`src/rtl/ascii_uart_tx_if.sv`:
```
// Handshake and serial-line bundle between an ASCII word producer and the UART transmitter.
// The master drives the word and start; the slave (transmitter) returns busy, done and tx.
interface ascii_uart_tx_if #(
    parameter int unsigned NUM_CHARS = 4
);
    logic [NUM_CHARS*8-1:0] ascii_in;
    logic                   start;
    logic                   busy;
    logic                   done;
    logic                   tx;

    modport master (
        output ascii_in,
        output start,
        input  busy,
        input  done,
        input  tx
    );

    modport slave (
        input  ascii_in,
        input  start,
        output busy,
        output done,
        output tx
    );
endinterface

```
`src/rtl/ascii_uart_tx.sv`:
```
// Serialises a latched word of ASCII characters, most-significant character first, over 8N1 UART,
// optionally followed by CR LF so every captured word appears as its own terminal line.
module ascii_uart_tx #(
    parameter int unsigned NUM_CHARS    = 4,
    parameter int unsigned CLKS_PER_BIT = 868,
    parameter int unsigned APPEND_CRLF  = 1
) (
    input  logic           clk,
    input  logic           rst,
    ascii_uart_tx_if.slave bus
);
    localparam int unsigned TOTAL = NUM_CHARS + 2 * APPEND_CRLF;
    localparam int unsigned W_BUF = NUM_CHARS * 8;
    localparam int unsigned CNT_W = $clog2(CLKS_PER_BIT);
    localparam int unsigned IDX_W = $clog2(TOTAL + 1);

    typedef enum logic [2:0] {
        IDLE,
        START,
        DATA,
        STOP,
        NEXT
    } state_e;

    state_e             state_q, state_d;
    logic [CNT_W-1:0]   cnt_q, cnt_d;
    logic [2:0]         bit_q, bit_d;
    logic [IDX_W-1:0]   idx_q, idx_d;
    logic [W_BUF-1:0]   buf_q, buf_d;
    logic [7:0]         shift_q, shift_d;
    logic               tx_q, tx_d;
    logic               busy_q, busy_d;
    logic               done_q, done_d;
    logic               bit_end_c;

    // Character idx of the transmit sequence: word bytes MSB first, then CR, then LF.
    function automatic logic [7:0] pick(input logic [W_BUF-1:0] word, input logic [IDX_W-1:0] idx);
        logic [7:0] c;
        c = 8'h0A;
        for (int k = 0; k < int'(NUM_CHARS); k++) begin
            if (idx == IDX_W'(k)) begin
                c = word[W_BUF-1-8*k -: 8];
            end
        end
        if (idx == IDX_W'(NUM_CHARS)) begin
            c = 8'h0D;
        end
        return c;
    endfunction

    always_ff @(posedge clk) begin
        if (rst) begin
            state_q <= IDLE;
            cnt_q   <= '0;
            bit_q   <= '0;
            idx_q   <= '0;
            buf_q   <= '0;
            shift_q <= '0;
            tx_q    <= 1'b1;
            busy_q  <= 1'b0;
            done_q  <= 1'b0;
        end else begin
            state_q <= state_d;
            cnt_q   <= cnt_d;
            bit_q   <= bit_d;
            idx_q   <= idx_d;
            buf_q   <= buf_d;
            shift_q <= shift_d;
            tx_q    <= tx_d;
            busy_q  <= busy_d;
            done_q  <= done_d;
        end
    end

    // tx_d is the line level for the state being entered, so tx changes on the same edge as the state.
    always_comb begin
        state_d   = state_q;
        cnt_d     = cnt_q;
        bit_d     = bit_q;
        idx_d     = idx_q;
        buf_d     = buf_q;
        shift_d   = shift_q;
        tx_d      = tx_q;
        busy_d    = busy_q;
        done_d    = 1'b0;
        bit_end_c = (cnt_q == CNT_W'(CLKS_PER_BIT - 1));

        case (state_q)
            IDLE: begin
                tx_d   = 1'b1;
                busy_d = 1'b0;
                if (bus.start) begin
                    buf_d   = bus.ascii_in;
                    idx_d   = '0;
                    shift_d = pick(bus.ascii_in, '0);
                    cnt_d   = '0;
                    tx_d    = 1'b0;
                    busy_d  = 1'b1;
                    state_d = START;
                end
            end
            START: begin
                if (bit_end_c) begin
                    cnt_d   = '0;
                    bit_d   = '0;
                    tx_d    = shift_q[0];
                    state_d = DATA;
                end else begin
                    cnt_d = cnt_q + CNT_W'(1);
                end
            end
            DATA: begin
                if (bit_end_c) begin
                    cnt_d = '0;
                    if (bit_q == 3'd7) begin
                        tx_d    = 1'b1;
                        state_d = STOP;
                    end else begin
                        bit_d   = bit_q + 3'd1;
                        shift_d = {1'b0, shift_q[7:1]};
                        tx_d    = shift_q[1];
                    end
                end else begin
                    cnt_d = cnt_q + CNT_W'(1);
                end
            end
            STOP: begin
                if (bit_end_c) begin
                    cnt_d   = '0;
                    tx_d    = 1'b1;
                    state_d = NEXT;
                end else begin
                    cnt_d = cnt_q + CNT_W'(1);
                end
            end
            NEXT: begin
                cnt_d = '0;
                if (idx_q < IDX_W'(TOTAL - 1)) begin
                    idx_d   = idx_q + IDX_W'(1);
                    shift_d = pick(buf_q, idx_q + IDX_W'(1));
                    tx_d    = 1'b0;
                    state_d = START;
                end else begin
                    tx_d    = 1'b1;
                    busy_d  = 1'b0;
                    done_d  = 1'b1;
                    state_d = IDLE;
                end
            end
            default: begin
                state_d = IDLE;
            end
        endcase
    end

    assign bus.tx   = tx_q;
    assign bus.busy = busy_q;
    assign bus.done = done_q;
endmodule

```
`src/flat_wrapper.sv`:
```
// flat-port wrapper written by rule: the top's interface ports become plain ports
module ascii_uart_tx_flat 
#(
    parameter int unsigned NUM_CHARS    = 4,
    parameter int unsigned CLKS_PER_BIT = 868,
    parameter int unsigned APPEND_CRLF  = 1
)
  (clk, rst, bus_ascii_in, bus_start, bus_busy, bus_done, bus_tx);
  ascii_uart_tx_if #(.NUM_CHARS(NUM_CHARS)) bus_i ();
  input  logic clk;
  input  logic rst;
  input wire logic [$bits(bus_i.ascii_in)-1:0] bus_ascii_in;
  input wire logic [$bits(bus_i.start)-1:0] bus_start;
  output wire logic [$bits(bus_i.busy)-1:0] bus_busy;
  output wire logic [$bits(bus_i.done)-1:0] bus_done;
  output wire logic [$bits(bus_i.tx)-1:0] bus_tx;
  assign bus_i.ascii_in = bus_ascii_in;
  assign bus_i.start = bus_start;
  assign bus_busy = bus_i.busy;
  assign bus_done = bus_i.done;
  assign bus_tx = bus_i.tx;
  ascii_uart_tx #(.NUM_CHARS(NUM_CHARS), .CLKS_PER_BIT(CLKS_PER_BIT), .APPEND_CRLF(APPEND_CRLF)) u_core (.clk(clk), .rst(rst), .bus(bus_i));
endmodule
```
`config.mk`:
```
export PLATFORM = asap7
export DESIGN_NAME = ascii_uart_tx_flat
export DESIGN_NICKNAME = d
export VERILOG_FILES = /design/src/rtl/ascii_uart_tx_if.sv /design/src/rtl/ascii_uart_tx.sv /design/src/flat_wrapper.sv
export SDC_FILE = /design/constraint.sdc
export NUM_CORES = 1
export LEC_CHECK = 0
export BUFFER_PORTS_ARGS = -buffer_cell BUFx2_ASAP7_75t_R
export CORE_AREA = 1.2 1.2 10.2 14.8
export CORNER = WC
export CTS_CLUSTER_SIZE = 40
export DETAILED_ROUTE_END_ITERATION = 10
export DIE_AREA = 0 0 11.4 16
export MAX_ROUTING_LAYER = M5
export REMOVE_ABC_BUFFERS = 1
export SLEW_MARGIN = 20
export SYNTH_ARGS = -nofsm -noshare
export SYNTH_HDL_FRONTEND = slang
export SYNTH_SLANG_ARGS = --single-unit
```
`constraint.sdc`:
```
# times in ps, capacitances in fF
create_clock -name clk -period 360 [get_ports clk]
set_input_delay 36 -clock clk [delete_from_list [all_inputs] [get_ports clk]]
set_output_delay 36 -clock clk [all_outputs]
set_load 1 [all_outputs]
```
==> out/metrics.csv, run 1 <==
stage,metric,value,unit
synth,synth_ff_type,DFFHQNx1,
clock_tree,cts_max_level,3,
setup_path,endpoint_kind,flop,
timing,drv_slew,0,
timing,period_needed,382,ps
power_and_ir_drop,ir_worst_vdd,0.00227,V
clock_tree,numCtsBuffers,9,
timing,finalHoldViolCount,0,
die,die_w,11.4,µm
setup_path,max_stage_delay,103,ps
die,fp.coreArea,118,µm²
die,start_util,42.6,%
global_route,grt_pass1_wl,1680,µm
placed_design,placedCellCount,546,
setup_path,crit_chain,"BUFx6f, BUFx6f, AO21x1, AND4x2, OA21x2, OA211x2, AOI211x1",
setup_path,cp_data_required_time,424,ps
power_and_ir_drop,power.switching,109,µW
global_route,overflow,0,
synth,synth_cell_type_count,31,
clock_tree,clk_path_buf_depth,2,
setup_path,cp-endpoint,u_core.shift_q[4]$_SDFFE_PP0P_,
cells_and_area,layout-drive-gt1-share,53.4,%
route,m3WireLength,583,µm
die,ios,38,
placed_design,dp_slack,-25.0,ps
cells_and_area,synthToLayoutAreaGrowth,26.9,%
hold_path,hp-class,primary input to flop,
timing,fin_ws,-21.7,ps
timing,rsz0062_at_grt,true,
power_and_ir_drop,clkPwrFrac,32.0,%
cells_and_area,antenna_cells,0,
power_and_ir_drop,comb_power_share,22.6,%
synth,synthArstFlopShare,0,%
route,drc_errors,0,
route,num_vias,3896,
status,status,finished with violations,
timing,post-route-period-util,106,%
timing,setup_viol,32,
setup_path,cp.arrival,445,ps
clock_tree,clk_pin_slew,32,ps
synth,synth_most_common_cell,DFFHQNx1,
power_and_ir_drop,p_seq_share,45.4,%
synth,synth_area_per_cell,0.125,µm²
status,violations,negative setup slack,
route,drt-vias-per-instance,6.40,
placed_design,portBuffers,37,
synth,synth_area_leaders,"DFFHQNx1, OA211x2, NAND2x1",
clock_tree,tritoncts,done,
power_and_ir_drop,swShare,25.9,%
route,first_iter_violations,59,
synth,synthCells,403,
synth,ys_seq_area_share,36.0,%
synth,synthTopCellsByCount,"DFFHQNx1, BUFx2, OA211x2",
setup_path,r2r_start,u_core.state_q[1]$_SDFFE_PP0P_,
route,wl_m4,53,µm
die,die_y,16,µm
synth,ys_seq_elements,62,
setup_path,cpMostUsedCell,BUFx6f,
clock_tree,clock-root-buffer,BUFx4,
global_route,grt_max_degree,41,
die,row_count,49,
synth,syn_area,50.2,µm²
route,m2Wirelength,379,µm
placed_design,post-dp-hpwl,757,µm
power_and_ir_drop,cellLeakagePower,0.817,µW
setup_path,startpoint_type,flop,
setup_path,path_max_fanout,8,
clock_tree,cts.sinks,62,
cells_and_area,final_cells,609,
timing,worstMarginPinSlew,134,ps
global_route,grt_pass1_vias,3704,
route,routed_wl,1050,µm
die,die-area,182,µm²
route,wl_per_cell,1.72,µm
cells_and_area,nets,542,
setup_path,r2r_cells,7,
setup_path,timing.rr.end,u_core.shift_q[4]$_SDFFE_PP0P_,
route,drtPass1Iterations,4,
global_route,grt_usage,8.90,%
timing,fmax,2.62,GHz
synth,yosysWarnings,1,
flow_run,drv_cap,0,
setup_path,r2r_setup_slack,-22,ps
placed_design,place_area,56.7,µm²
setup_path,crit_slowest_cell,DFFHQNx1,
timing,relSlewSlack,58.1,%
power_and_ir_drop,p_int,310,µW
placed_design,globalplace.congestion,0.593,
route,detail-route-antenna-nets,0,
clock_tree,clk_latency,89,ps
setup_path,crit_start,u_core.state_q[1]$_SDFFE_PP0P_,
synth,yosysTopAreaCell,DFFHQNx1,
cells_and_area,finalInstanceArea,63.7,µm²
power_and_ir_drop,power_density,6570,nW/µm²
synth,yosysTopAreaCellShare,36.0,%
setup_path,path_class,flop to flop,
timing,finalSetupTns,-367,ps
timing,clock-skew-final,5.77,ps
timing,whs,12.8,ps
cells in the final DEF, fill, tap and decap left out, types with 3 or more instances in the layout:
| cell | netlist | final |
|---|---|---|
| NAND3x1 | 3 | 3 |
| BUFx10 | 0 | 4 |
| NAND2x2 | 3 | 5 |
| BUFx4f | 0 | 4 |
| OA222x2 | 3 | 3 |
| DFFHQNx1 | 62 | 62 |
| BUFx4 | 0 | 9 |
| AOI211x1 | 8 | 8 |
| OR3x1 | 23 | 23 |
| AOI21x1 | 7 | 7 |
| OA21x2 | 22 | 23 |
| OA22x2 | 8 | 8 |
| AND2x2 | 8 | 7 |
| BUFx3 | 5 | 16 |
| NAND2x1 | 45 | 43 |
| BUFx6f | 3 | 11 |
| AO21x1 | 23 | 22 |
| OR4x1 | 7 | 7 |
| AND3x1 | 9 | 9 |
| OA211x2 | 46 | 46 |
| NOR2x1 | 10 | 10 |
| INVx1 | 35 | 32 |
| OAI21x1 | 4 | 4 |
| BUFx2 | 53 | 120 |
power by group through the flow:
| stage | Combinational, µW | Sequential, µW | Clock [µW] |
|---|---|---|---|
| CTS | 89.2 | 190 | 136 |
| global route | 99.0 | 191 | 140 |
| finish | 94.5 | 190 | 134 |
| global placement | 79.4 | 197 | 0 |
| floorplan | 60.1 | 196 | 0 |
| detailed placement | 79.8 | 197 | 0 |
per-layer routing:
metal  share of wire (%)  global-route usage, %
M5                   2.9                   2.07
M4                   5.1                   1.97
M3                    56                   15.5
M7                     0                      -
M6                     0                      -
M2                    36                   13.3
cell type report:
class / instances / area (µm²)
multi-input cells: 246 / 26.6
clock inverters: 1 / 0.0729
fillers: 615 / 54.1
repair buffers: 153 / 12.7
flip-flops and latches: 62 / 18.1
inverters: 35 / 1.59
well taps: 98 / 2.86
clock buffers: 14 / 1.85
worst min path at each step:
stage                                          end  cells after the start                           start  slack (ps)
floorplan             u_core.bit_q[2]$_SDFFE_PP0P_                      1                             rst          27
global placement    u_core.shift_q[5]$_SDFFE_PP0P_                      1  u_core.shift_q[5]$_SDFFE_PP0P_          84
detailed placement  u_core.shift_q[5]$_SDFFE_PP0P_                      1  u_core.shift_q[5]$_SDFFE_PP0P_          85
CTS                   u_core.cnt_q[8]$_SDFFE_PP0P_                      3                             rst          12
global route          u_core.bit_q[2]$_SDFFE_PP0P_                      3                             rst          11
finish                u_core.cnt_q[8]$_SDFFE_PP0P_                      3                             rst          13
through the flow:
stage,utilization (%),total power [µW]
floorplan,-,256
finish,54.1,419
detailed placement,48.1,277
global placement,48.1,276
CTS,53.1,415
global route,54.1,431
sequential cells by signal (all words and copies together) (netlist names):
signal           count
u_core.bus.tx        1
u_core.bus.busy      1
u_core.idx_q         3
u_core.bit_q         3
u_core.cnt_q        10
u_core.bus.done      1
u_core.buf_q        32
u_core.shift_q       8
u_core.state_q       3
logic make-up (layout without fill, tap and decap cells):
kind of cell	after synthesis	in the layout	share of synthesized area, %
AO/OA/AOI/OAI	125	126	29.1
AND/OR/NAND/NOR	120	120	22.4
buffers and inverters	96	203	12.5
flip-flops	62	62	36.0
critical path: cells and delay by family, from the launching register on:
family,cells,cell delay [ps]
AND/OR/NAND/NOR,1,27
AO/OA/AOI/OAI,4,151
flip-flops,1,103
buffers and inverters,2,73
repair_timing:
action / CTS / global route
hold buffers: 33 / 0
setup buffers: 7 / 5
gates cloned: 1 / 2
pin swaps: 18 / 18
endpoints found under the setup margin: 35 / 40
endpoints found under the hold margin: 37 / 0
gates resized for setup: 13 / 18
Note: power is estimated with default switching activity, not from simulation.
==> run 2, diff against run 1 <==
Settings changed: BUFFER_PORTS_ARGS -buffer_cell BUFx2_ASAP7_75t_R to not set, DONT_BUFFER_PORTS set to 1.
==> run 2 against run 1 <==
  * The flow finishes with violations (negative hold slack, negative setup slack)
  * Critical path depth unchanged
  * Via count increased by 1.1%
  * Non-clock buffer count increased by 3
  * Design area increased by 2.6%
  * First-iteration DRC count increased by 6.8%
  * Power increased by 5.4%
  * Register-to-register slack got worse by 6 ps
  * Highest routed layer unchanged
==> out/metrics.csv, run 2 (synthesized netlist as in run 1, its figures left out) <==
stage,metric,value,unit
status,status,finished with violations,
status,violations,"negative hold slack, negative setup slack",
timing,fin_ws,-27.4,ps
timing,setup_viol,41,
cells_and_area,reg_top3,"u_core.buf_q (32), u_core.cnt_q (10), u_core.shift_q (8)",
setup_path,cp_top_family,compound AO/OA/AOI/OAI gates,
setup_path,cp.arrival,452,ps
cells_and_area,final_cells,612,
route,drtPass1Iterations,4,
hold_path,hp-class,primary input to flop,
timing,finalHoldViolCount,21,
route,num_vias,3939,
clock_tree,clock-root-buffer,BUFx4,
flow_run,drv_cap,0,
power_and_ir_drop,cellLeakagePower,0.857,µW
cells_and_area,layout-drive-gt1-share,53.7,%
cells_and_area,final_cell_mix,"BUFx2, DFFHQNx1, OA211x2, NAND2x1, INVx1",
clock_tree,clk_latency,91,ps
cells_and_area,final_common_cell,BUFx2,
route,detail-route-antenna-nets,0,
global_route,grt_pass1_vias,3947,
timing,rsz0062_at_grt,true,
placed_design,globalplace.congestion,0.574,
timing,period_needed,387,ps
cells_and_area,nets,545,
setup_path,cpMostUsedCell,AO21x1,
setup_path,endpoint_kind,flop,
die,start_util,42.6,%
clock_tree,clk_pin_slew,31,ps
timing,drv_slew,0,
route,wl_per_cell,1.81,µm
timing,post-route-period-util,108,%
route,wl_m4,63,µm
clock_tree,cts.sinks,62,
clock_tree,clk_path_buf_depth,2,
placed_design,dp_slack,-30.2,ps
setup_path,crit_chain,"BUFx6f, AO21x1, AO21x1, AND4x2, OA21x2, OA211x2, AOI211x1",
die,ios,38,
route,first_iter_violations,63,
placed_design,post-dp-hpwl,751,µm
clock_tree,cts_max_level,3,
global_route,grt_pass1_wl,1810,µm
placed_design,portBuffers,0,
timing,fmax,2.58,GHz
global_route,grt_usage,9.61,%
clock_tree,holdBufCountCts,67,
setup_path,path_max_fanout,8,
setup_path,cp_data_required_time,425,ps
cells_and_area,antenna_cells,0,
route,drt-vias-per-instance,6.44,
setup_path,max_stage_delay,100,ps
setup_path,r2r_setup_slack,-27,ps
setup_path,crit_slowest_cell,DFFHQNx1,
cells_and_area,multi_input_area,26.7,µm²
timing,relSlewSlack,59.7,%
clock_tree,numCtsBuffers,9,
cells_and_area,seq_area,18.1,µm²
die,die-area,182,µm²
clock_tree,tritoncts,done,
cells_and_area,fillers,568,
power_and_ir_drop,ir_worst_vdd,0.00182,V
timing,worstMarginPinSlew,129,ps
cells_and_area,synthToLayoutAreaGrowth,30.1,%
timing,whs,-63.4,ps
cells_and_area,largest_reg_flops,32,
setup_path,path_class,flop to flop,
power_and_ir_drop,power,442,µW
die,fp.coreArea,118,µm²
die,die_w,11.4,µm
global_route,overflow,0,
route,m2Wirelength,391,µm
placed_design,placedCellCount,505,
die,row_count,49,
route,drc_errors,0,
global_route,grt_max_degree,33,
route,m3WireLength,625,µm
setup_path,crit_buf_inv,1,
power_and_ir_drop,power_density,6760,nW/µm²
cells_and_area,regMostFlops,u_core.buf_q,
route,routed_wl,1110,µm
die,die_y,16,µm
setup_path,startpoint_type,flop,
timing,clock-skew-final,6.58,ps
-- run 2: stage by stage --
step | TNS [ps] | instance area (µm²) | utilization [%] | hold slack (ps)
final | -540 | 65.4 | 55.5 | -63.4
after CTS | -453 | 63.7 | 54.0 | -68.1
after detailed placement | -999 | 54.1 | 45.9 | 32.0
after global routing | -956 | 65.4 | 55.5 | -67.8
after floorplan | -5152 | 45.5 | - | 27.3
after global placement | -1025 | 54.1 | 45.9 | 31.8
-- run 2: repair_timing --
action                                  in CTS  in global routing
endpoints found under the setup margin      55                 56
pin swaps                                   35                 25
setup buffers                               14                  8
cloned                                       2                  3
gates resized for setup                     27                 21
hold endpoints to repair                    55                 21
-- run 2: cell type report --
type / instances / area share (%)
multi-input cells: 246 / 40.8
flip-flops and latches: 62 / 27.7
repair buffers: 156 / 21.5
well taps: 98 / 4.37
clock buffers: 15 / 3.37
inverters: 35 / 2.39
-- run 2: worst paths after layout --
kind | startpoint | endpoint | cells after the start
min reg2reg | u_core.shift_q[7]$_SDFFE_PP0P_ | u_core.shift_q[7]$_SDFFE_PP0P_ | 1
max | u_core.idx_q[1]$_SDFFE_PP0P_ | u_core.shift_q[5]$_SDFFE_PP0P_ | 7
min | rst | u_core.cnt_q[1]$_SDFFE_PP0P_ | 1
max reg2reg | u_core.idx_q[1]$_SDFFE_PP0P_ | u_core.shift_q[5]$_SDFFE_PP0P_ | 7
-- run 2: power by group --
part | internal, µW | switching, µW | total [µW]
clock | 91.9 | 57.7 | 150
combinational | 59.0 | 42.3 | 102
sequential | 180 | 9.51 | 190
-- run 2: layer usage --
| layer | vias to the layer above | GRT usage [%] | share of wire, % |
|---|---|---|---|
| M1 | 1601 | - | - |
| M2 | 2129 | 14.2 | 35 |
| M3 | 177 | 17.1 | 56 |
| M4 | 32 | 1.90 | 5.7 |
| M5 | 0 | 2.22 | 2.5 |
| M6 | 0 | - | 0 |
| M7 | - | - | 0 |
==> run 3, diff against run 2 <==
Clock period 360 ps to 371 ps, I/O delays scaled along.
==> run 3 against run 2 <==
  * The flow still finishes with violations (negative hold slack, negative setup slack)
  * Sequential share of layout area up 0.62 points
  * Die area unchanged
  * Largest power group unchanged
  * Critical path type unchanged
  * Power shrank 8.1%
  * Sequential cell count did not move
==> out/metrics.csv, run 3 (synthesized netlist as in run 1, its figures left out) <==
stage,metric,value,unit
route,num_vias,3817,
route,routed_wl,1070,µm
clock_tree,clk_latency,91,ps
cells_and_area,largest_reg_flops,32,
die,ios,38,
timing,worstMarginPinSlew,104,ps
route,wl_per_cell,1.77,µm
power_and_ir_drop,ir_worst_vdd,0.00178,V
route,drtPass1Iterations,4,
setup_path,endpoint_kind,flop,
die,die_w,11.4,µm
global_route,grt_max_degree,33,
route,first_iter_violations,40,
timing,period_needed,386,ps
timing,fmax,2.59,GHz
route,drt-vias-per-instance,6.31,
cells_and_area,reg_top3,"u_core.buf_q (32), u_core.cnt_q (10), u_core.shift_q (8)",
route,m3WireLength,601,µm
timing,finalHoldViolCount,22,
cells_and_area,final_common_cell,BUFx2,
power_and_ir_drop,comb_power_share,24.0,%
clock_tree,numCtsBuffers,9,
power_and_ir_drop,cellLeakagePower,0.814,µW
clock_tree,clock-root-buffer,BUFx4,
global_route,grt_usage,9.15,%
global_route,grt_pass1_wl,1730,µm
clock_tree,clk_path_buf_depth,2,
placed_design,dp_slack,-21.2,ps
timing,post-route-period-util,104,%
clock_tree,tritoncts,done,
setup_path,cp_data_required_time,454,ps
timing,fin_ws,-15.3,ps
placed_design,post-dp-hpwl,753,µm
route,detail-route-antenna-nets,0,
route,m2Wirelength,381,µm
timing,rsz0062_at_grt,true,
cells_and_area,antenna_cells,0,
setup_path,cp.arrival,469,ps
route,drc_errors,0,
cells_and_area,layout-drive-gt1-share,52.9,%
setup_path,path_max_fanout,8,
clock_tree,cts_max_level,3,
die,die_y,16,µm
setup_path,path_class,flop to flop,
timing,clock-skew-final,6.91,ps
power_and_ir_drop,power.switching,107,µW
cells_and_area,finalInstanceArea,63.9,µm²
placed_design,portBuffers,0,
power_and_ir_drop,power_density,6350,nW/µm²
timing,finalSetupTns,-300,ps
timing,whs,-66.8,ps
route,wl_m4,55,µm
global_route,overflow,0,
die,row_count,49,
die,start_util,42.6,%
cells_and_area,regMostFlops,u_core.buf_q,
clock_tree,clk_pin_slew,33,ps
die,die-area,182,µm²
clock_tree,cts.sinks,62,
global_route,grt_pass1_vias,3818,
clock_tree,holdBufCountCts,66,
power_and_ir_drop,p_int,298,µW
die,fp.coreArea,118,µm²
cells_and_area,nets,537,
placed_design,globalplace.congestion,0.575,
placed_design,place_area,54.0,µm²
flow_run,drv_cap,0,
timing,setup_viol,34,
status,status,finished with violations,
cells_and_area,final_cell_mix,"BUFx2, DFFHQNx1, OA211x2, NAND2x1, INVx1",
power_and_ir_drop,clkPwrFrac,30.6,%
power_and_ir_drop,swShare,26.3,%
setup_path,startpoint_type,flop,
hold_path,hp-class,primary input to flop,
timing,drv_slew,0,
status,violations,"negative hold slack, negative setup slack",
timing,relSlewSlack,67.5,%
cells_and_area,synthToLayoutAreaGrowth,27.3,%
power_and_ir_drop,p_seq_share,45.5,%
run 3: worst paths after layout:
kind | from | to | slack, ps | cells after the start
worst max-delay path | u_core.state_q[0]$_SDFFE_PP0P_ | u_core.buf_q[21]$_SDFFE_PP0P_ | -15 | 8
worst min-delay path | rst | u_core.cnt_q[4]$_SDFFE_PP0P_ | -67 | 1
worst max register to register | u_core.state_q[0]$_SDFFE_PP0P_ | u_core.buf_q[21]$_SDFFE_PP0P_ | -15 | 8
worst min register to register | u_core.shift_q[5]$_SDFFE_PP0P_ | u_core.shift_q[5]$_SDFFE_PP0P_ | 85 | 1
run 3: power groups by stage:
| stage | sequential (µW) | clock, µW | combinational, µW |
|---|---|---|---|
| final | 185 | 124 | 97.3 |
| after global routing | 185 | 129 | 101 |
| after CTS | 184 | 125 | 89.5 |
| after detailed placement | 191 | 0 | 73.1 |
| after global placement | 191 | 0 | 72.4 |
| after floorplan | 190 | 0 | 58.3 |
run 3: cell type report:
class	instances	area, µm²
tap	98	2.86
multi-input combinational	245	26.4
sequential	62	18.1
timing repair buffer	149	13.2
clock inverter	2	0.146
clock buffer	14	1.69
inverter	35	1.55
fill	606	53.9
run 3: layer usage:
layer | share of wire (%) | GRT usage, % | vias up
M1 | - | - | 1585
M2 | 36 | 13.1 | 2065
M3 | 56 | 16.5 | 133
M4 | 5.1 | 1.93 | 34
M5 | 3.1 | 2.18 | 0
M6 | 0 | - | 0
M7 | 0 | - | -
run 3: stage by stage:
step / hold slack, ps / power (µW) / cells / util (%)
2_1_floorplan: 28.4 / 249 / 342 / -
3_3_place_gp: 33.1 / 263 / 503 / 45.8
3_5_place_dp: 33.1 / 264 / 503 / 45.8
4_1_cts: -68.8 / 398 / 596 / 52.9
5_1_grt: -68.7 / 416 / 605 / 54.2
6_report: -66.8 / 406 / 605 / 54.2
run 3: repair_timing:
item | CTS | global route
setup buffers | 11 | 8
pin swaps | 27 | 15
setup endpoints to repair | 50 | 53
resized for setup | 18 | 20
gates cloned | 0 | 3
endpoints found under the hold margin | 55 | 22
run 3: worst max-delay path, cell delays in order, from the launching register on:
cell and delay [ps]:
DFFHQNx1 82, BUFx6f 37, AND3x4 47, BUFx6f 28, NAND2x2 39, BUFx6f 47
BUFx12f 30, NAND2x1 12, OA211x2 52
